This run uses the ASAP7 PDK with modified .lib files. The gates' delay, capacitance and power values were changed, so the results differ from those of the original ASAP7. The other PDK files (.lef, .gds, wire RC) are unchanged.

`src/rtl/rbot_pkg.sv`:
```
// Shared definitions for the cube-robot move datapath.
// Move codes 0..11 encode face (code >> 1) and direction (code[0], 1 = CCW).
// Codes 12..14 are illegal, 15 terminates a batch.
package rbot_pkg;

  localparam int MOVE_W = 4;
  localparam logic [MOVE_W-1:0] END_CODE = 4'hF;
  localparam int NUM_LEGAL_MOVES = 12;

  localparam logic [MOVE_W-1:0] MV_U_CW  = 4'd0;
  localparam logic [MOVE_W-1:0] MV_U_CCW = 4'd1;
  localparam logic [MOVE_W-1:0] MV_D_CW  = 4'd2;
  localparam logic [MOVE_W-1:0] MV_D_CCW = 4'd3;
  localparam logic [MOVE_W-1:0] MV_L_CW  = 4'd4;
  localparam logic [MOVE_W-1:0] MV_L_CCW = 4'd5;
  localparam logic [MOVE_W-1:0] MV_R_CW  = 4'd6;
  localparam logic [MOVE_W-1:0] MV_R_CCW = 4'd7;
  localparam logic [MOVE_W-1:0] MV_F_CW  = 4'd8;
  localparam logic [MOVE_W-1:0] MV_F_CCW = 4'd9;
  localparam logic [MOVE_W-1:0] MV_B_CW  = 4'd10;
  localparam logic [MOVE_W-1:0] MV_B_CCW = 4'd11;

  typedef enum logic [2:0] {
    ST_IDLE,
    ST_FETCH,
    ST_ISSUE,
    ST_WAIT_LO,
    ST_WAIT_HI,
    ST_SETTLE,
    ST_DONE
  } state_e;

  function automatic logic [2:0] move_face(input logic [MOVE_W-1:0] code);
    return code[3:1];
  endfunction

  function automatic logic move_ccw(input logic [MOVE_W-1:0] code);
    return code[0];
  endfunction

endpackage

```
`src/rtl/settle_timer.sv`:
```
// Loadable down-counter: load captures load_val, then counts down to 0 and holds.
// Ports: clock, reset (async active-low), load, load_val, expired (count == 0).
// Loading N-1 makes expired rise after N clocks.
module settle_timer #(
  parameter int W = 32
) (
  input  logic         clock,
  input  logic         reset,
  input  logic         load,
  input  logic [W-1:0] load_val,
  output logic         expired
);

  logic [W-1:0] cnt_q, cnt_d;

  always_comb begin
    cnt_d = cnt_q;
    if (load)              cnt_d = load_val;
    else if (cnt_q != '0)  cnt_d = cnt_q - W'(1);
  end

  always_ff @(posedge clock or negedge reset) begin
    if (!reset) cnt_q <= '0;
    else        cnt_q <= cnt_d;
  end

  assign expired = (cnt_q == '0);

endmodule

```
`src/rtl/move_scheduler.sv`:
```
// Issues a batch of face-turn codes one at a time to move_to_step, with a settle gap
// after each move. Ports: batch in (seq_valid/seq/seq_ready), abort, stepper handshake
// (next_move/move_start/move_done), status (busy/moves_left/seq_done/timeout_err).
// Optional watchdog on the stepper wait enabled by defining MOVE_TIMEOUT_EN.
module move_scheduler #(
  parameter int                         MAX_MOVES      = 50,
  parameter int                         MOVE_W         = rbot_pkg::MOVE_W,
  parameter int                         SETTLE_CYCLES  = 250000,
  parameter logic [MOVE_W-1:0]          END_CODE       = rbot_pkg::END_CODE,
  parameter int                         TIMEOUT_CYCLES = 50000000
) (
  input  logic                            clock,
  input  logic                            reset,
  input  logic                            seq_valid,
  input  logic [MAX_MOVES*MOVE_W-1:0]     seq,
  output logic                            seq_ready,
  input  logic                            abort,
  output logic [MOVE_W-1:0]               next_move,
  output logic                            move_start,
  input  logic                            move_done,
  output logic                            busy,
  output logic [$clog2(MAX_MOVES+1)-1:0]  moves_left,
  output logic                            seq_done,
  output logic                            timeout_err
);
  import rbot_pkg::*;

  localparam int CW = $clog2(MAX_MOVES+1);
  localparam int TW = 32;

  state_e                      state_q, state_d;
  logic [MAX_MOVES*MOVE_W-1:0] buf_q, buf_d;
  logic [CW-1:0]               idx_q, idx_d;
  logic [CW-1:0]               moves_left_q, moves_left_d;
  logic [MOVE_W-1:0]           next_move_q, next_move_d;
  logic                        abort_pend_q, abort_pend_d;
  logic                        seq_ready_q, seq_ready_d;
  logic                        busy_q, busy_d;
  logic                        move_start_q, move_start_d;
  logic                        seq_done_q, seq_done_d;
  logic                        settle_load, settle_expired;
  logic [CW-1:0]               batch_len;
  logic                        found_end;
  logic [MOVE_W-1:0]           cur_code;

  // Number of codes ahead of the first terminator; naturally capped at MAX_MOVES.
  always_comb begin
    batch_len = '0;
    found_end = 1'b0;
    for (int i = 0; i < MAX_MOVES; i++) begin
      if (!found_end) begin
        if (seq[i*MOVE_W +: MOVE_W] == END_CODE) found_end = 1'b1;
        else                                     batch_len = batch_len + CW'(1);
      end
    end
  end

  // Code at the current index; past the end of the buffer reads as a terminator.
  always_comb begin
    cur_code = END_CODE;
    for (int i = 0; i < MAX_MOVES; i++) begin
      if (idx_q == CW'(i)) cur_code = buf_q[i*MOVE_W +: MOVE_W];
    end
  end

  settle_timer #(.W(TW)) u_settle (
    .clock    (clock),
    .reset    (reset),
    .load     (settle_load),
    .load_val (TW'(SETTLE_CYCLES - 1)),
    .expired  (settle_expired)
  );

`ifdef MOVE_TIMEOUT_EN
  logic wd_load, wd_expired;
  logic timeout_err_q, timeout_err_d;

  settle_timer #(.W(TW)) u_watchdog (
    .clock    (clock),
    .reset    (reset),
    .load     (wd_load),
    .load_val (TW'(TIMEOUT_CYCLES - 1)),
    .expired  (wd_expired)
  );
`endif

  always_comb begin
    state_d      = state_q;
    buf_d        = buf_q;
    idx_d        = idx_q;
    moves_left_d = moves_left_q;
    next_move_d  = next_move_q;
    abort_pend_d = abort_pend_q;
    settle_load  = 1'b0;
`ifdef MOVE_TIMEOUT_EN
    wd_load       = 1'b0;
    timeout_err_d = timeout_err_q;
`endif
    case (state_q)
      ST_IDLE: begin
        abort_pend_d = 1'b0;
        if (seq_valid) begin
          buf_d        = seq;
          idx_d        = '0;
          moves_left_d = batch_len;
          state_d      = ST_FETCH;
`ifdef MOVE_TIMEOUT_EN
          timeout_err_d = 1'b0;
`endif
        end
      end
      ST_FETCH: begin
        if (abort) begin
          moves_left_d = '0;
          state_d      = ST_IDLE;
        end else if (idx_q == CW'(MAX_MOVES) || cur_code == END_CODE) begin
          state_d = ST_DONE;
        end else if (cur_code >= MOVE_W'(NUM_LEGAL_MOVES)) begin
          // Illegal code: drop it without touching the stepper.
          idx_d        = idx_q + CW'(1);
          moves_left_d = moves_left_q - CW'(1);
        end else begin
          next_move_d = cur_code;
          state_d     = ST_ISSUE;
        end
      end
      ST_ISSUE: begin
        // The start pulse goes out regardless of abort; the turn then runs to completion.
        if (abort) abort_pend_d = 1'b1;
        state_d = ST_WAIT_LO;
`ifdef MOVE_TIMEOUT_EN
        wd_load = 1'b1;
`endif
      end
      ST_WAIT_LO: begin
        if (abort) abort_pend_d = 1'b1;
        // A done level left over from the previous move must drop first.
        if (!move_done) state_d = ST_WAIT_HI;
      end
      ST_WAIT_HI: begin
        if (abort) abort_pend_d = 1'b1;
        if (move_done) begin
          if (abort_pend_q || abort) begin
            moves_left_d = '0;
            state_d      = ST_IDLE;
          end else begin
            moves_left_d = moves_left_q - CW'(1);
            idx_d        = idx_q + CW'(1);
            settle_load  = 1'b1;
            state_d      = ST_SETTLE;
          end
        end
      end
      ST_SETTLE: begin
        if (abort) begin
          moves_left_d = '0;
          state_d      = ST_IDLE;
        end else if (settle_expired) begin
          state_d = ST_FETCH;
        end
      end
      ST_DONE:  state_d = ST_IDLE;
      default:  state_d = ST_IDLE;
    endcase

`ifdef MOVE_TIMEOUT_EN
    // A completing handshake in the same cycle takes priority over the watchdog.
    if (wd_expired &&
        ((state_q == ST_WAIT_LO && move_done) || (state_q == ST_WAIT_HI && !move_done))) begin
      timeout_err_d = 1'b1;
      moves_left_d  = '0;
      state_d       = ST_IDLE;
    end
`endif

    seq_ready_d  = (state_d == ST_IDLE);
    busy_d       = (state_d != ST_IDLE);
    move_start_d = (state_q == ST_ISSUE);
    seq_done_d   = (state_q == ST_DONE);
  end

  always_ff @(posedge clock or negedge reset) begin
    if (!reset) begin
      state_q       <= ST_IDLE;
      buf_q         <= '0;
      idx_q         <= '0;
      moves_left_q  <= '0;
      next_move_q   <= '0;
      abort_pend_q  <= 1'b0;
      seq_ready_q   <= 1'b1;
      busy_q        <= 1'b0;
      move_start_q  <= 1'b0;
      seq_done_q    <= 1'b0;
`ifdef MOVE_TIMEOUT_EN
      timeout_err_q <= 1'b0;
`endif
    end else begin
      state_q       <= state_d;
      buf_q         <= buf_d;
      idx_q         <= idx_d;
      moves_left_q  <= moves_left_d;
      next_move_q   <= next_move_d;
      abort_pend_q  <= abort_pend_d;
      seq_ready_q   <= seq_ready_d;
      busy_q        <= busy_d;
      move_start_q  <= move_start_d;
      seq_done_q    <= seq_done_d;
`ifdef MOVE_TIMEOUT_EN
      timeout_err_q <= timeout_err_d;
`endif
    end
  end

  assign seq_ready  = seq_ready_q;
  assign next_move  = next_move_q;
  assign move_start = move_start_q;
  assign busy       = busy_q;
  assign moves_left = moves_left_q;
  assign seq_done   = seq_done_q;
`ifdef MOVE_TIMEOUT_EN
  assign timeout_err = timeout_err_q;
`else
  assign timeout_err = 1'b0;
`endif

endmodule

```
`config.mk`:
```
export PLATFORM = asap7
export DESIGN_NAME = move_scheduler
export DESIGN_NICKNAME = d
export VERILOG_FILES = /design/src/rtl/rbot_pkg.sv /design/src/rtl/settle_timer.sv /design/src/rtl/move_scheduler.sv
export SDC_FILE = /design/constraint.sdc
export NUM_CORES = 1
export LEC_CHECK = 0
export BUFFER_PORTS_ARGS = -buffer_cell BUFx2_ASAP7_75t_R
export CAP_MARGIN = 20
export CORE_MARGIN = 1
export CORE_UTILIZATION = 63
export CORNER = TC
export CTS_CLUSTER_DIAMETER = 50
export DETAILED_ROUTE_END_ITERATION = 12
export PLACE_DENSITY = 0.91
export SETUP_SLACK_MARGIN = 30.0
export SLEW_MARGIN = 30
export SYNTH_ARGS = -nofsm -noshare
export SYNTH_HDL_FRONTEND = slang
export SYNTH_SLANG_ARGS = --single-unit
export TC_NLDM_LIB_FILES = /design/modified/asap7sc7p5t_AO_RVT_TT_nldm_211120.lib /design/modified/asap7sc7p5t_INVBUF_RVT_TT_nldm_220122.lib /design/modified/asap7sc7p5t_OA_RVT_TT_nldm_211120.lib /design/modified/asap7sc7p5t_SIMPLE_RVT_TT_nldm_211120.lib /design/modified/asap7sc7p5t_SEQ_RVT_TT_nldm_220123.lib
export TNS_END_PERCENT = 10
```
`constraint.sdc`:
```
# times in ps, capacitances in fF
create_clock -name clock -period 1595 [get_ports clock]
set_input_delay 239.25 -clock clock [delete_from_list [all_inputs] [get_ports clock]]
set_output_delay 239.25 -clock clock [all_outputs]
set_load 2 [all_outputs]
```
`asap7_excerpts/config.mk`:
```
# Excerpt of asap7/config.mk
# The design's config.mk overrides what is set with ?=.
export DONT_USE_CELLS          = *x1p*_ASAP7* *xp*_ASAP7*
export DONT_USE_CELLS          += SDF* ICG*
export MIN_ROUTING_LAYER       ?= M2
export MIN_CLK_ROUTING_LAYER   ?= M4
export MAX_ROUTING_LAYER       ?= M7
```
`asap7_excerpts/tech.lef`:
```
# Excerpt of asap7/lef/asap7_tech_1x_201209.lef
LAYER M1
  TYPE ROUTING ;
  DIRECTION VERTICAL ;
  PITCH 0.036 ;
  WIDTH 0.018 ;
END M1
LAYER M2
  TYPE ROUTING ;
  DIRECTION HORIZONTAL ;
  WIDTH 0.018 ;
  PITCH 0.045 0.036 ;
END M2
LAYER M3
  TYPE ROUTING ;
  DIRECTION VERTICAL ;
  PITCH 0.036 ;
  WIDTH 0.018 ;
END M3
LAYER M4
  TYPE ROUTING ;
  DIRECTION HORIZONTAL ;
  PITCH 0.048 ;
  WIDTH 0.024 ;
END M4
LAYER M5
  TYPE ROUTING ;
  DIRECTION VERTICAL ;
  PITCH 0.048 ;
  WIDTH 0.024 ;
END M5
LAYER M6
  TYPE ROUTING ;
  DIRECTION HORIZONTAL ;
  PITCH 0.064 ;
  WIDTH 0.032 ;
END M6
LAYER M7
  TYPE ROUTING ;
  DIRECTION VERTICAL ;
  PITCH 0.064 ;
  WIDTH 0.032 ;
  TYPE ROUTING ;
  DIRECTION VERTICAL ;
END M7
# Excerpt of asap7/lef/asap7sc7p5t_28_R_1x_220121a.lef
SITE asap7sc7p5t
  CLASS CORE ;
  SIZE 0.054 BY 0.270 ;
END asap7sc7p5t
```
`asap7_excerpts/setRC.tcl`:
```
# Excerpt of asap7/setRC.tcl
# Resistance in kohm and capacitance in fF, per um of wire. Final timing uses extracted values instead.
set_layer_rc -layer M2 -resistance 4.62311E-02 -capacitance 1.84542E-01
set_layer_rc -layer M3 -resistance 3.63251E-02 -capacitance 1.53955E-01
set_layer_rc -layer M4 -resistance 2.03083E-02 -capacitance 1.89434E-01
set_layer_rc -layer M5 -resistance 1.93005E-02 -capacitance 1.71593E-01
set_layer_rc -layer M6 -resistance 1.18619E-02 -capacitance 1.76146E-01
set_layer_rc -layer M7 -resistance 1.25311E-02 -capacitance 1.47030E-01
set_wire_rc -signal -resistance 3.23151E-02 -capacitance 1.73323E-01
set_wire_rc -clock -resistance 5.13971E-02 -capacitance 1.44549E-01
```
`asap7_excerpts/modified/cells.lib`:
```
/* modified .lib: these are not the original PDK's values */
/* An excerpt, not the whole library; the values are the modified ones that the flow read. Cells:
   for some kinds of gate, the type with the most instances after synthesis of run 1. It also covers
   part of the worst setup path after layout of run 1. Delay tables are given for some arcs of that
   path, cut to the rows and columns near its slews and loads. Where several tables fit an arc's
   edges, the slowest sets its delay; tables that set no delay on this path are left out. Further
   tables are examples, with their first few index points only. All files have the units and
   conditions of the first. Other cells, attributes and tables are omitted. */
/* /design/modified/asap7sc7p5t_AO_RVT_TT_nldm_211120.lib (modified) */
library (asap7sc7p5t_AO_RVT_TT_nldm_211120) {
  delay_model : table_lookup;
  capacitive_load_unit (1,ff);
  leakage_power_unit : "1pW";
  time_unit : "1ps";
  voltage_unit : "1V";
  nom_voltage : 0.7;
  lu_table_template (delay_template_7x7_x1) {
    variable_1 : input_net_transition;
    variable_2 : total_output_net_capacitance;
  }
  power_lut_template (power_template_7x7_x1) {
    variable_1 : input_transition_time;
    variable_2 : total_output_net_capacitance;
  }
  cell (AO21x1_ASAP7_75t_R) {
    area : 0.08748;
    leakage_power () {
      value : 74.0131;
    }
    pin (Y) {
      direction : output;
      function : "(A1 * A2) + (B)";
      internal_power () {
        related_pin : "B";
        when : "(!A1 * !A2)";
        rise_power (power_template_7x7_x1) {
          index_1 ("5, 10, 20");
          index_2 ("0.72, 1.44, 2.88");
          values ( \
            "0.0656968, 0.0683319, 0.0704893", \
            "0.0629928, 0.065479, 0.0677157", \
            "0.0603434, 0.0624388, 0.0652613" \
          );
        }
      }
    }
    pin (A1) {
      direction : input;
      capacitance : 0.650549;
    }
    pin (A2) {
      direction : input;
      capacitance : 0.666923;
    }
    pin (B) {
      direction : input;
      capacitance : 0.667762;
    }
  }
  cell (AO32x1_ASAP7_75t_R) {
    area : 0.11664;
    pin (Y) {
      direction : output;
      function : "(A1 * A2 * A3) + (B1 * B2)";
      timing () {
        related_pin : "A3";
        timing_sense : positive_unate;
        timing_type : combinational;
        when : "(A1 * A2 * B1 * !B2)";
        cell_fall (delay_template_7x7_x1) {
          index_1 ("80, 160");
          index_2 ("0.72, 1.44");
          values ( \
            "56.9275, 61.2797", \
            "71.7076, 76.3859" \
          );
        }
      }
    }
    pin (A1) {
      direction : input;
      capacitance : 0.587807;
    }
    pin (A2) {
      direction : input;
      capacitance : 0.48774;
    }
    pin (A3) {
      direction : input;
      capacitance : 0.544433;
    }
    pin (B1) {
      direction : input;
      capacitance : 0.51837;
    }
    pin (B2) {
      direction : input;
      capacitance : 0.469326;
    }
  }
}
/* /design/modified/asap7sc7p5t_INVBUF_RVT_TT_nldm_220122.lib (modified) */
library (asap7sc7p5t_INVBUF_RVT_TT_nldm_211120) {
  lu_table_template (delay_template_7x7_x1) {
    variable_1 : input_net_transition;
    variable_2 : total_output_net_capacitance;
  }
  cell (BUFx2_ASAP7_75t_R) {
    area : 0.0729;
    leakage_power () {
      value : 105.048;
    }
    pin (Y) {
      direction : output;
      function : "A";
      timing () {
        related_pin : "A";
        timing_sense : positive_unate;
        timing_type : combinational;
        cell_rise (delay_template_7x7_x1) {
          index_1 ("5, 10");
          index_2 ("1.44, 2.88, 5.76");
          values ( \
            "23.652, 28.2827, 36.6273", \
            "26.1347, 30.6682, 39.1656" \
          );
        }
      }
    }
    pin (A) {
      direction : input;
      capacitance : 0.480851;
    }
  }
  cell (INVx1_ASAP7_75t_R) {
    area : 0.04374;
    leakage_power () {
      value : 41.9502;
    }
    pin (Y) {
      direction : output;
      function : "!A";
      timing () {
        related_pin : "A";
        timing_sense : negative_unate;
        timing_type : combinational;
        cell_fall (delay_template_7x7_x1) {
          index_1 ("80, 160, 320");
          index_2 ("1.44, 2.88, 5.76, 11.52");
          values ( \
            "26.0897, 36.5163, 51.8568, 74.8398", \
            "34.3628, 48.8021, 70.1011, 101.342", \
            "44.5488, 64.4436, 93.8611, 137.146" \
          );
        }
      }
    }
    pin (A) {
      direction : input;
      capacitance : 0.706718;
    }
  }
}
/* /design/modified/asap7sc7p5t_OA_RVT_TT_nldm_211120.lib (modified) */
library (asap7sc7p5t_OA_RVT_TT_nldm_211120) {
  lu_table_template (delay_template_7x7_x1) {
    variable_1 : input_net_transition;
    variable_2 : total_output_net_capacitance;
  }
  cell (OA21x2_ASAP7_75t_R) {
    area : 0.10206;
    leakage_power () {
      value : 174.266;
    }
    pin (Y) {
      direction : output;
      function : "(A1 * B) + (A2 * B)";
      timing () {
        related_pin : "A2";
        timing_sense : positive_unate;
        timing_type : combinational;
        cell_fall (delay_template_7x7_x1) {
          index_1 ("10, 20, 40");
          index_2 ("1.44, 2.88");
          values ( \
            "28.8797, 32.8639", \
            "32.5029, 36.4856", \
            "39.4243, 43.43" \
          );
        }
      }
    }
    pin (A1) {
      direction : input;
      capacitance : 0.665621;
    }
    pin (A2) {
      direction : input;
      capacitance : 0.701869;
    }
    pin (B) {
      direction : input;
      capacitance : 0.687185;
    }
  }
}
/* /design/modified/asap7sc7p5t_SIMPLE_RVT_TT_nldm_211120.lib (modified) */
library (asap7sc7p5t_SIMPLE_RVT_TT_nldm_211120) {
  lu_table_template (delay_template_7x7_x1) {
    variable_1 : input_net_transition;
    variable_2 : total_output_net_capacitance;
  }
  power_lut_template (power_template_7x7_x1) {
    variable_1 : input_transition_time;
    variable_2 : total_output_net_capacitance;
  }
  cell (AND4x1_ASAP7_75t_R) {
    area : 0.10206;
    leakage_power () {
      value : 73.7022;
    }
    pin (Y) {
      direction : output;
      function : "(A * B * C * D)";
      timing () {
        related_pin : "D";
        timing_sense : positive_unate;
        timing_type : combinational;
        cell_fall (delay_template_7x7_x1) {
          index_1 ("40, 80, 160");
          index_2 ("5.76, 11.52");
          values ( \
            "42.9472, 60.9936", \
            "50.9676, 69.0721", \
            "61.9168, 80.0081" \
          );
        }
      }
    }
    pin (A) {
      direction : input;
      capacitance : 0.731383;
    }
    pin (B) {
      direction : input;
      capacitance : 0.679601;
    }
    pin (C) {
      direction : input;
      capacitance : 0.675644;
    }
    pin (D) {
      direction : input;
      capacitance : 0.698368;
    }
  }
  cell (NAND2x1_ASAP7_75t_R) {
    area : 0.08748;
    leakage_power () {
      value : 92.1479;
    }
    pin (Y) {
      direction : output;
      function : "(!A) + (!B)";
      timing () {
        related_pin : "A";
        timing_sense : negative_unate;
        timing_type : combinational;
        cell_rise (delay_template_7x7_x1) {
          index_1 ("5, 10, 20");
          index_2 ("5.76, 11.52, 23.04, 46.08");
          values ( \
            "34.8663, 60.8521, 112.724, 216.41", \
            "36.9204, 62.9454, 114.707, 218.405", \
            "41.1057, 67.1275, 118.85, 222.544" \
          );
        }
      }
    }
    pin (A) {
      direction : input;
      capacitance : 0.980281;
    }
    pin (B) {
      direction : input;
      capacitance : 0.980428;
    }
  }
  cell (NOR2x1_ASAP7_75t_R) {
    area : 0.08748;
    leakage_power () {
      value : 97.6547;
    }
    pin (Y) {
      direction : output;
      function : "(!A * !B)";
      timing () {
        related_pin : "A";
        timing_sense : negative_unate;
        timing_type : combinational;
        cell_rise (delay_template_7x7_x1) {
          index_1 ("5, 10");
          index_2 ("0.72, 1.44, 2.88");
          values ( \
            "7.21701, 9.39869, 13.6966", \
            "8.38622, 10.5851, 14.9054" \
          );
        }
      }
      internal_power () {
        related_pin : "B";
        rise_power (power_template_7x7_x1) {
          index_1 ("5, 10, 20");
          index_2 ("0.72, 1.44, 2.88");
          values ( \
            "0.234923, 0.239528, 0.242836", \
            "0.227475, 0.23456, 0.236525", \
            "0.222362, 0.226136, 0.230331" \
          );
        }
      }
    }
    pin (A) {
      direction : input;
      capacitance : 1.04141;
    }
    pin (B) {
      direction : input;
      capacitance : 1.05787;
    }
  }
  cell (OR4x1_ASAP7_75t_R) {
    area : 0.10206;
    leakage_power () {
      value : 114.587;
    }
    pin (Y) {
      direction : output;
      function : "(A) + (B) + (C) + (D)";
    }
    pin (A) {
      direction : input;
      capacitance : 0.643869;
    }
    pin (B) {
      direction : input;
      capacitance : 0.596003;
    }
    pin (C) {
      direction : input;
      capacitance : 0.591599;
    }
    pin (D) {
      direction : input;
      capacitance : 0.612611;
    }
  }
  cell (OR5x1_ASAP7_75t_R) {
    area : 0.11664;
    pin (Y) {
      direction : output;
      function : "(A) + (B) + (C) + (D) + (E)";
      timing () {
        related_pin : "A";
        timing_sense : positive_unate;
        timing_type : combinational;
        cell_fall (delay_template_7x7_x1) {
          index_1 ("40, 80");
          index_2 ("0.72, 1.44");
          values ( \
            "52.2748, 57.3477", \
            "62.7301, 68.1154" \
          );
        }
      }
    }
    pin (A) {
      direction : input;
      capacitance : 0.557994;
    }
    pin (B) {
      direction : input;
      capacitance : 0.50724;
    }
    pin (C) {
      direction : input;
      capacitance : 0.505446;
    }
    pin (D) {
      direction : input;
      capacitance : 0.506127;
    }
    pin (E) {
      direction : input;
      capacitance : 0.54642;
    }
  }
  cell (TIEHIx1_ASAP7_75t_R) {
    area : 0.04374;
    leakage_power () {
      value : 0.73654;
    }
    pin (H) {
      direction : output;
      function : "1";
    }
  }
  cell (XNOR2x2_ASAP7_75t_R) {
    area : 0.16038;
    leakage_power () {
      value : 279.114;
    }
    pin (Y) {
      direction : output;
      function : "(A * B) + (!A * !B)";
      timing () {
        related_pin : "A";
        timing_sense : positive_unate;
        timing_type : combinational;
        when : "B";
        cell_rise (delay_template_7x7_x1) {
          index_1 ("5, 10, 20");
          index_2 ("1.44, 2.88");
          values ( \
            "24.5785, 28.7265", \
            "25.8744, 30.0219", \
            "28.3977, 32.5314" \
          );
        }
      }
    }
    pin (A) {
      direction : input;
      capacitance : 1.14773;
    }
    pin (B) {
      direction : input;
      capacitance : 1.10961;
    }
  }
}
/* /design/modified/asap7sc7p5t_SEQ_RVT_TT_nldm_220123.lib (modified) */
library (asap7sc7p5t_SEQ_RVT_TT_nldm_220123) {
  lu_table_template (delay_template_7x7) {
    variable_1 : input_net_transition;
    variable_2 : total_output_net_capacitance;
  }
  power_lut_template (passive_power_template_7x1) {
    variable_1 : input_transition_time;
  }
  cell (DFFASRHQNx1_ASAP7_75t_R) {
    area : 0.37908;
    leakage_power () {
      value : 227.958;
    }
    pin (QN) {
      direction : output;
      function : "IQN";
      timing () {
        related_pin : "CLK";
        timing_sense : non_unate;
        timing_type : rising_edge;
        cell_rise (delay_template_7x7) {
          index_1 ("10, 20, 40");
          index_2 ("5.76, 11.52, 23.04");
          values ( \
            "97.8145, 127.192, 182.855", \
            "101.878, 131.28, 186.755", \
            "108.628, 138, 193.665" \
          );
        }
      }
    }
    pin (CLK) {
      direction : input;
      capacitance : 0.462899;
      internal_power () {
        when : "(!D * !RESETN * !SETN * !QN)";
        rise_power (passive_power_template_7x1) {
          index_1 ("5, 10, 20");
          values ( \
            "0.221622, 0.21921, 0.215159" \
          );
        }
      }
    }
    pin (D) {
      direction : input;
      capacitance : 0.561679;
    }
    pin (RESETN) {
      direction : input;
      capacitance : 0.73979;
    }
    pin (SETN) {
      direction : input;
      capacitance : 1.07945;
    }
    ff (IQN,IQNN) {
      clear : "!SETN";
      clocked_on : "CLK";
      next_state : "!D";
      preset : "!RESETN";
    }
  }
}
```
Results with the modified .lib:
The excerpt's cells in the synthesized netlist of run 1
{ "synth_cells_by_type": {"columns": ["lib_cell", "n", "area_um2"], "rows": [
  ["DFFASRHQNx1", 256, 97.044],
  ["AO21x1", 249, 21.783],
  ["NOR2x1", 226, 19.770],
  ["BUFx2", 81, 5.905],
  ["AND4x1", 75, 7.654],
  ["INVx1", 64, 2.799],
  ["AO32x1", 49, 5.715],
  ["OA21x2", 48, 4.899],
  ["OR4x1", 32, 3.266],
  ["NAND2x1", 30, 2.624],
  ["OR5x1", 16, 1.866],
  ["XNOR2x2", 7, 1.123],
  ["TIEHIx1", 1, 0.044],
  ["other types (30)", 288, 31.172],
  ["all cells", 1422, 205.665]
]} }

Slew, load and delay along the final worst setup path of run 1
Loads are pin plus wire capacitance. Wire resistance can move a delay away from a plain table lookup.
{ "layout_launch": {"path_type": "flip-flop to flip-flop", "launch_clk_at_ps": 134.8} }
{ "layout_path_arcs": {"columns": ["lib_cell", "pins", "edges", "input_wire_delay_ps", "in_slew_ps", "fanout", "load_cap_fF", "arc_delay_ps"], "rows": [
  ["DFFASRHQNx1", "CLK -> QN", "rise -> rise", 0.0, 20.2, 21, 17.47, 156.5],
  ["INVx1", "A -> Y", "rise -> fall", 6.5, 208.7, 10, 8.66, 94.2],
  ["AND4x1", "D -> Y", "fall -> fall", 0.6, 120.5, 12, 11.00, 71.7],
  ["AO32x1", "A3 -> Y", "fall -> fall", 1.7, 80.5, 1, 0.76, 57.2],
  ["OR4x1", "D -> Y", "fall -> fall", 0.1, 15.7, 2, 1.90, 52.0],
  ["OR5x1", "E -> Y", "fall -> fall", 0.3, 26.6, 1, 0.83, 58.2],
  ["OA222x2", "C1 -> Y", "fall -> fall", 0.1, 19.4, 1, 1.67, 42.0],
  ["AO21x1", "A2 -> Y", "fall -> fall", 0.3, 16.7, 3, 2.75, 36.0],
  ["OA21x2", "A2 -> Y", "fall -> fall", 0.2, 28.4, 2, 2.24, 37.5],
  ["AO211x2", "C -> Y", "fall -> fall", 0.2, 16.7, 3, 3.04, 35.4],
  ["NAND2x1", "A -> Y", "fall -> rise", 0.4, 19.9, 11, 13.63, 75.4],
  ["INVx1", "A -> Y", "rise -> fall", 1.6, 150.8, 2, 1.55, 34.4],
  ["OR5x1", "A -> Y", "fall -> fall", 0.1, 42.4, 1, 1.14, 55.8]
]} }
{ "layout_capture": {"t_arrival_ps": 953.3, "required_time_ps": 1717.6, "path_slack_ps": 764.3} }

Results with the modified .lib:
==> impl_metrics.yaml, run 1 <==
die:
  die_area_um2: 402.7
  die_height_um: 20.07
  die_w_um: 20.07
  core_um2: 321.4
  row_count: 66
  num_io_pins: 220
  initial_core_util: 0.6399
clock_tree:
  cts_buffers: 35
  clockBufferDepth: 3
  cts.sinks: 256
  cts_setup_buffers: 0
  path_clk_slew_ps: 20
  cts_tree: "built"
  htree_levels: 2
  clock_latency_ps: 136
  cts_resized: 0
  root_buffer: "BUFx4"
  ctsHoldBuffers: 0
detailed_routing:
  wl_per_cell_um: 2.648
  vias: 16990
  firstDrtPassIters: 4
  postRouteAntennaNets: 0
  route.detailed.drc: 0
  viasPerCell: 8.387
  drt_iter0_drc: 634
  wirelength_um: 5364
finish:
  fin_util: 0.7569
  drive_gt1_frac: 0.2466
  diodes: 0
  fillers: 1512
  final_cells: 2026
  design_area_um2: 243.3
  fin_nets: 2074
  syn2layout_area_growth_pct: 18.29
synthesis:
  yosys_warnings: 1
  async_reset_ff_frac: 1.000
  synth.top_cell.area_share: 0.4719
  synth_cell_types: 43
  synth_seq_cells: 256
  synth_seq_area_share: 0.4719
  yosysTopAreaCell: "DFFASRHQNx1"
  ys.flop_type: "DFFASRHQNx1"
  synth_cells: 1422
  netlist_area_um2: 205.7
  synth.most_common_cell: "DFFASRHQNx1"
  synth_area_per_cell_um2: 0.1446
  synth_area_leaders: "DFFASRHQNx1, AO21x1, NOR2x1"
  synth_common_cells: "DFFASRHQNx1, AO21x1, NOR2x1"
placement:
  dp_cells: 1956
  dp_hpwl_um: 4046
  place.port_buffers: 218
  routabilityCongestion: 0.6198
  placed_area_um2: 232.0
sta:
  fmax_ghz: 1.204
  relSlewSlack: 0.3234
  tns_ps: 0
  hold_violations: 0
  finClkSkew_ps: 8.796
  setup_violations: 0
  rsz0062_at_grt: "false"
  period_needed_ps: 830.7
  worstMarginPinSlew_ps: 216.5
  drv_slew: 0
  period_share: 0.5208
global_routing:
  grt_max_degree: 97
  grt_pass1_wl_um: 8009
  grt_util_all_layers: 0.1543
  grt_pass1_vias: 15180
  grt.overflow.total: 0
setup_path:
  cp_max_fo: 21
  rr_startpoint: "idx_q[3]"
  worstPathArrival_ps: 953
  endpoint_kind: "flip-flop"
  critPathLaunch: "idx_q[3]"
  start_kind: "flip-flop"
  worstPathRequired_ps: 1718
  critical_path_class: "reg2reg"
status:
  status: "finished clean"
hold_path:
  min_path_type: "reg2reg"
  min-delay-start: "next_move[2]"
job:
  drv_cap: 0
pwr:
  design_power_total_uw: 873.9
  vdd_ir_drop_max_mv: 1.276
  leakage_uw: 0.1451
  power_density_nw_per_um2: 3592
## logic make-up after synthesis
family	synth area share
compound gates	0.2204
buf+inv	0.04303
simple gates	0.2549
flops	0.4719
xor+xnor	0.009358
other cells	0.0004254
## flip-flops by register name (all words and copies together) (netlist names)
register	count
buf_q	200
u_settle.cnt_q	32
idx_q	6
moves_left	6
next_move	4
state_q	3
abort_pend_q	1
busy	1
move_start	1
seq_done	1
seq_ready	1
## layer usage
layer | routed length [um] | global-route usage
M7 | 0 | 0
M6 | 5 | 0
M5 | 271 | 0.04666
M4 | 963 | 0.04684
M3 | 2571 | 0.3061
M2 | 1552 | 0.3622
## cell usage in the layout, fill, tap and decap left out, types with 13 or more instances in the layout
cell / synthesis / routed
BUFx2: 81 / 225
AOI21x1: 26 / 26
AND3x1: 60 / 60
NOR2x1: 226 / 226
OR3x1: 23 / 23
NAND2x1: 30 / 30
BUFx8: 0 / 33
AND2x2: 62 / 62
OR5x1: 16 / 16
OA21x2: 48 / 48
AND5x1: 18 / 18
INVx1: 64 / 64
AO21x1: 249 / 249
OR4x1: 32 / 32
OR2x2: 18 / 18
AO22x1: 13 / 13
AO221x1: 14 / 14
DFFASRHQNx1: 256 / 256
TIEHIx1: 1 / 256
AND4x1: 75 / 75
AO32x1: 49 / 49
## area by class of cell
| type | count | area (um2) | share of cell area |
|---|---|---|---|
| Clock buffer | 57 | 8.413 | 0.03458 |
| Multi-Input combinational cell | 1018 | 99.68 | 0.4097 |
| Clock inverter | 5 | 0.3208 | 0.001318 |
| Timing Repair Buffer | 237 | 19.93 | 0.08193 |
| Tap cell | 132 | 3.849 | 0.01582 |
| Inverter | 64 | 2.799 | 0.01151 |
| Sequential cell | 256 | 97.04 | 0.3989 |
| Tie cell | 257 | 11.24 | 0.04621 |
## worst paths after layout
kind / depth (start not counted) / slack, ps / endpoint
min in group asynchronous: 1 / 109 / buf_q[180]
max in group asynchronous: 4 / 1181 / seq_ready
worst max-delay path: 12 / 764 / busy
worst min register to register: 1 / 76 / next_move[2]
worst min-delay path: 1 / 76 / next_move[2]
worst max register to register: 12 / 764 / busy
## critical path, cell delays in order, from the launching register on
cell and delay [ps]:
DFFASRHQNx1 157, INVx1 94, AND4x1 72, AO32x1 57, OR4x1 52, OR5x1 58, OA222x2 42, AO21x1 36
OA21x2 38, AO211x2 35, NAND2x1 75, INVx1 34, OR5x1 56
## report_power, final
part	leakage (uW)	switching (uW)	internal, uW
Sequential	0.0342	83.9	253
Clock	0.00872	70.4	109
Combinational	0.102	201	157
## per-stage QoR
stage	hold slack, ps	setup slack, ps
floorplan	71.22	740.6
global placement	75.41	684.5
detailed placement	75.81	669.8
CTS	75.35	782.1
global route	77.17	758.6
finish	76.16	764.3
No activity file was read; power rests on OpenSTA's default activity.
==> run 2, diff against run 1 <==
- ABC_AREA: unset -> 1
- CORE_UTILIZATION: 63 -> 59
- PLACE_DENSITY: 0.91 -> 0.86
- clock period: 1595 -> 860 ps (I/O delays scaled with it)
Results with the modified .lib:
==> run 2 against run 1 <==
- combinational power is 97% higher
- global-route usage is 2.0 points lower
- utilization is 6.0 points lower
- largest cell class unchanged
==> impl_metrics.yaml, run 2 <==
status:
  status: "finished clean"
finish:
  drive_gt1_frac: 0.2258
  design_area_um2: 256.9
  mostFrequentLayoutCells: "NOR2x1, DFFASRHQNx1, TIEHIx1"
  diodes: 0
  fillers: 1877
  reg_top3: "buf_q: 200 flops, u_settle.cnt_q: 32 flops"
  regMostFlops: "buf_q"
  layout_commonest_cell: "NOR2x1"
  multi_input_area_um2: 109.3
  syn2layout_area_growth_pct: 17.23
  fin_nets: 2276
  largest_register_ffs: 200
  regArea_um2: 97.04
hold_path:
  whs_path_depth: 2
  min-delay-start: "seq[185]"
  min_to: "buf_q[185]"
  min_path_type: "in2reg"
clock_tree:
  clock_latency_ps: 139
  htree_levels: 2
  cts_setup_buffers: 0
  path_clk_slew_ps: 21
  cts_resized: 0
  cts_buffers: 36
  cts_tree: "built"
  clockBufferDepth: 3
  root_buffer: "BUFx4"
  cts.sinks: 256
die:
  core_um2: 368.5
  row_count: 71
  num_io_pins: 220
  initial_core_util: 0.5946
  die_w_um: 21.27
  die_height_um: 21.27
  die_area_um2: 452.5
synthesis:
  yosysTopAreaCell: "DFFASRHQNx1"
  synth_area_leaders: "DFFASRHQNx1, NOR2x1, AO21x1"
  async_reset_ff_frac: 1.000
  synth_seq_area_share: 0.4429
  synth_area_per_cell_um2: 0.1363
  synth.top_cell.area_share: 0.4429
  synth_common_cells: "NOR2x1, DFFASRHQNx1, AO21x1"
  synth_cells: 1608
  synth_cell_types: 44
  yosys_warnings: 1
  synth.most_common_cell: "NOR2x1"
  ys.flop_type: "DFFASRHQNx1"
  synth_seq_cells: 256
  netlist_area_um2: 219.1
setup_path:
  worst-r2r-cell-count: 22
  start_kind: "flip-flop"
  worstPathArrival_ps: 869
  reg2reg_to: "idx_q[1]"
  endpoint_kind: "flip-flop"
  cp_max_fo: 17
  rr_startpoint: "idx_q[4]"
  reg2reg_slack_ps: 120
  critical_path_class: "reg2reg"
  worstPathRequired_ps: 989
detailed_routing:
  wl_m4_um: 660
  viasPerCell: 7.332
  route.detailed.drc: 0
  vias: 16400
  wirelength_um: 5080
  drt_iter0_drc: 544
  topRoutingLayerUsed: "M6"
  wl_m3_um: 2571
  firstDrtPassIters: 4
  routedLengthm2_um: 1610
  postRouteAntennaNets: 0
  wl_per_cell_um: 2.271
sta:
  setup_violations: 0
  tns_ps: 0
  period_needed_ps: 740.4
  hold_violations: 0
  period_share: 0.8610
  worstMarginPinSlew_ps: 232.7
  fmax_ghz: 1.351
  finClkSkew_ps: 9.249
  timing.final.ws_setup_ps: 119.6
  drv_slew: 0
  rsz0062_at_grt: "false"
  relSlewSlack: 0.2727
job:
  drv_cap: 0
global_routing:
  grt_util_all_layers: 0.1344
  grt_pass1_wl_um: 7810
  grt.overflow.total: 0
  grt_pass1_vias: 15210
  grt_max_degree: 95
pwr:
  vdd_ir_drop_max_mv: 2.014
  power_density_nw_per_um2: 6436
  leakage_uw: 0.1542
placement:
  place.port_buffers: 218
  dp_hpwl_um: 3999
  routabilityCongestion: 0.6185
  placed_area_um2: 246.7
  pre_cts_ws_ps: 117.4
## run 2: logic make-up (layout without fill, tap and decap cells)
family	count (synthesis)	in the layout	synth area share
flops	256	256	0.4429
simple gates	753	753	0.3338
other cells	2	257	0.0003992
buf+inv	238	470	0.05809
compound gates	354	354	0.1612
xor+xnor	5	5	0.003660
## run 2: metrics by stage
step	utilization	std cells	total power, uW	hold WS, ps
2_1_floorplan	-	1863	1210	71.65
3_3_place_gp	0.6693	2169	1299	74.14
3_5_place_dp	0.6693	2169	1312	76.15
4_1_cts	0.6927	2232	1635	12.95
5_1_grt	0.6971	2237	1708	7.419
6_report	0.6971	2237	1653	18.10
## run 2: worst max-delay path by stage
stage,startpoint,endpoint,cells past startpoint
6_report,idx_q[4],idx_q[1],22
5_1_grt,idx_q[4],idx_q[1],22
4_1_cts,idx_q[4],idx_q[1],22
3_5_place_dp,seq[2],moves_left[0],29
3_3_place_gp,seq[2],moves_left[0],29
2_1_floorplan,seq[2],moves_left[0],28
## run 2: worst max-delay path: stages (launching register included)
cell and delay, ps:
DFFASRHQNx1 126, INVx3 43, NOR2x1 52, INVx2 70, NOR2x1 37, AOI22x1 26
INVx1 13, AO221x1 40, OR3x1 40, OR4x1 43, AO21x1 33, AOI21x1 22
NOR2x1 14, NOR3x1 12, NOR2x1 10, NOR2x1 12, INVx1 18, NOR3x1 17
NOR2x2 21, NOR2x1 33, NOR2x1 17, NOR2x1 11, INVx1 9
## run 2: routing by layer
| layer | global-route usage | up-vias |
|---|---|---|
| M7 | 0 | - |
| M6 | 0 | 0 |
| M5 | 0.04365 | 2 |
| M4 | 0.03541 | 234 |
| M3 | 0.2808 | 1348 |
| M2 | 0.2991 | 8802 |
| M1 | - | 6016 |
## run 2: area by class of cell
type	count	share of cell area
clock buffer	59	0.03258
tap	142	0.01612
tie	257	0.04376
clock inverter	3	0.0006811
multi-input combinational	1112	0.4253
sequential	256	0.3778
timing repair buffer	235	0.07390
inverter	173	0.02985
## run 2: repair_timing
| item | CTS | global route |
|---|---|---|
| hold buffers | 1 | 0 |
| setup endpoints to repair | 0 | 0 |
| endpoints found under the hold margin | 16 | 0 |
## run 2: report_power, final
part           switching (uW)  total, uW  internal (uW)
logic                     413        707            295
registers                 149        621            473
clock network             129        325            196
==> run 3, diff against run 2 <==
- CORE_ASPECT_RATIO: unset -> 2
Results with the modified .lib:
==> run 3 against run 2 <==
- wire length increased by 3.9%
- critical endpoint is now idx_q[2]
- sequential power increased by 0.8%
- largest cell class unchanged
- via count decreased by 1.6%
- highest routed layer is now M5
- largest power group unchanged
- clock skew increased by 0.97 ps
==> impl_metrics.yaml, run 3 (same netlist as run 2, synthesis figures left out) <==
placement:
  dp_cells: 2231
  routabilityCongestion: 0.6263
  pre_cts_ws_ps: 117.2
  dp_hpwl_um: 4267
  place.port_buffers: 218
clock_tree:
  clockBufferDepth: 3
  clock_latency_ps: 119
  cts_setup_buffers: 0
  cts.sinks: 256
  root_buffer: "BUFx8"
  cts_buffers: 15
  ctsHoldBuffers: 0
  cts_tree: "built"
  path_clk_slew_ps: 24
  cts_resized: 0
  htree_levels: 1
finish:
  drive_gt1_frac: 0.2134
  largest_register_ffs: 200
  final_cells: 2262
  layout_commonest_cell: "NOR2x1"
  regMostFlops: "buf_q"
  syn2layout_area_growth_pct: 17.26
  regArea_um2: 97.04
  mostFrequentLayoutCells: "NOR2x1, DFFASRHQNx1, TIEHIx1"
  reg_top3: "buf_q: 200 flops, u_settle.cnt_q: 32 flops"
  fillers: 1889
  fin_nets: 2259
  multi_input_area_um2: 109.3
  diodes: 0
  fin_util: 0.7021
die:
  initial_core_util: 0.5988
  row_count: 100
  die_area_um2: 457.2
  die_height_um: 29.25
  num_io_pins: 220
  core_um2: 366.0
  die_w_um: 15.63
detailed_routing:
  wl_per_cell_um: 2.334
  viasPerCell: 7.132
  drt_iter0_drc: 474
  vias: 16130
  wirelength_um: 5279
  route.detailed.drc: 0
  firstDrtPassIters: 4
  postRouteAntennaNets: 0
sta:
  drv_slew: 0
  timing.final.ws_setup_ps: 126.9
  relSlewSlack: 0.3576
  fmax_ghz: 1.364
  worstMarginPinSlew_ps: 205.6
  finClkSkew_ps: 10.22
  setup_violations: 0
  hold_violations: 0
  period_share: 0.8524
  period_needed_ps: 733.1
  tns_ps: 0
  rsz0062_at_grt: "false"
global_routing:
  grt_util_all_layers: 0.1377
  grt_max_degree: 102
  grt_pass1_wl_um: 8007
  grt_pass1_vias: 15040
  grt.overflow.total: 0
pwr:
  vdd_ir_drop_max_mv: 2.526
  p_sw_uw: 688.2
  p_int_uw: 905.8
  power_density_nw_per_um2: 6204
  clkPwrFrac: 0.158
  leakage_uw: 0.1540
  combPwrFrac: 0.449
  design_power_total_uw: 1594
  switching_share: 0.4317
  seqPwrFrac: 0.392
status:
  status: "finished clean"
setup_path:
  endpoint_kind: "flip-flop"
  worstPathRequired_ps: 953
  cp_max_fo: 15
  critical_path_class: "reg2reg"
  start_kind: "flip-flop"
  worstPathArrival_ps: 826
job:
  drv_cap: 0
hold_path:
  min_path_type: "in2async"
run 3: cell types whose count changed in the layout (fill, tap and decap cells not counted), moves of 2 or more:
cell | before | now
BUFx16f | 5 | 22
BUFx4 | 5 | 0
INVx3 | 1 | 3
BUFx8 | 33 | 4
BUFx4f | 15 | 2
BUFx2 | 225 | 222
INVx2 | 5 | 2
run 3: worst paths after layout:
| path | start | to | slack (ps) | cells after the start |
|---|---|---|---|---|
| max | idx_q[5] | idx_q[2] | 127 | 21 |
| min | reset | moves_left[4] | 34 | 2 |
| max reg2reg | idx_q[5] | idx_q[2] | 127 | 21 |
| min reg2reg | next_move[3] | next_move[3] | 75 | 1 |
| max in group asynchronous | reset | u_settle.cnt_q[18] | 647 | 3 |
| min in group clock | seq[100] | buf_q[100] | 38 | 2 |
run 3: critical path, cell delays in order, from the launching register on:
cell,delay (ps)
DFFASRHQNx1,101
INVx1,72
NOR2x1,62
INVx2,57
NOR2x1,30
AND2x2,26
AO221x1,36
OR4x1,41
OR3x1,37
AO21x1,30
OA22x2,35
NOR2x1,10
NOR2x1,9
NOR2x1,9
NOR2x1,17
OAI21x1,24
NOR3x1,16
NOR2x2,23
NOR2x1,32
NOR2x1,16
NOR2x1,9
INVx1,10
run 3: layout make-up:
cell class                 instances  share of cell area
clock inverter                     3            0.001816
timing repair buffer             239             0.07961
tap                              200             0.02270
clock buffer                      22             0.01935
inverter                         173             0.02985
sequential                       256              0.3777
multi-input combinational       1112              0.4252
tie                              257             0.04375
run 3: per-layer routing:
metal	wire length, um	track usage	vias to the layer above
M6	0	0	0
M2	1483	0.2692	8765
M7	0	0	-
M3	2933	0.3208	1230
M1	-	-	5964
M4	595	0.03065	174
M5	266	0.04644	0
run 3: power groups by stage:
| stage | clock network, uW | logic, uW | registers (uW) |
|---|---|---|---|
| floorplan | 0 | 614 | 595 |
| global placement | 0 | 676 | 629 |
| detailed placement | 0 | 701 | 629 |
| CTS | 253 | 703 | 623 |
| global route | 263 | 748 | 633 |
| finish | 253 | 716 | 626 |
run 3: metrics by stage:
stage | hold WS, ps | instance area (um2)
2_1_floorplan | 71.65 | 230.3
3_3_place_gp | 74.98 | 248.3
3_5_place_dp | 76.35 | 249.6
4_1_cts | 22.04 | 255.0
5_1_grt | 31.73 | 256.9
6_report | 33.74 | 256.9
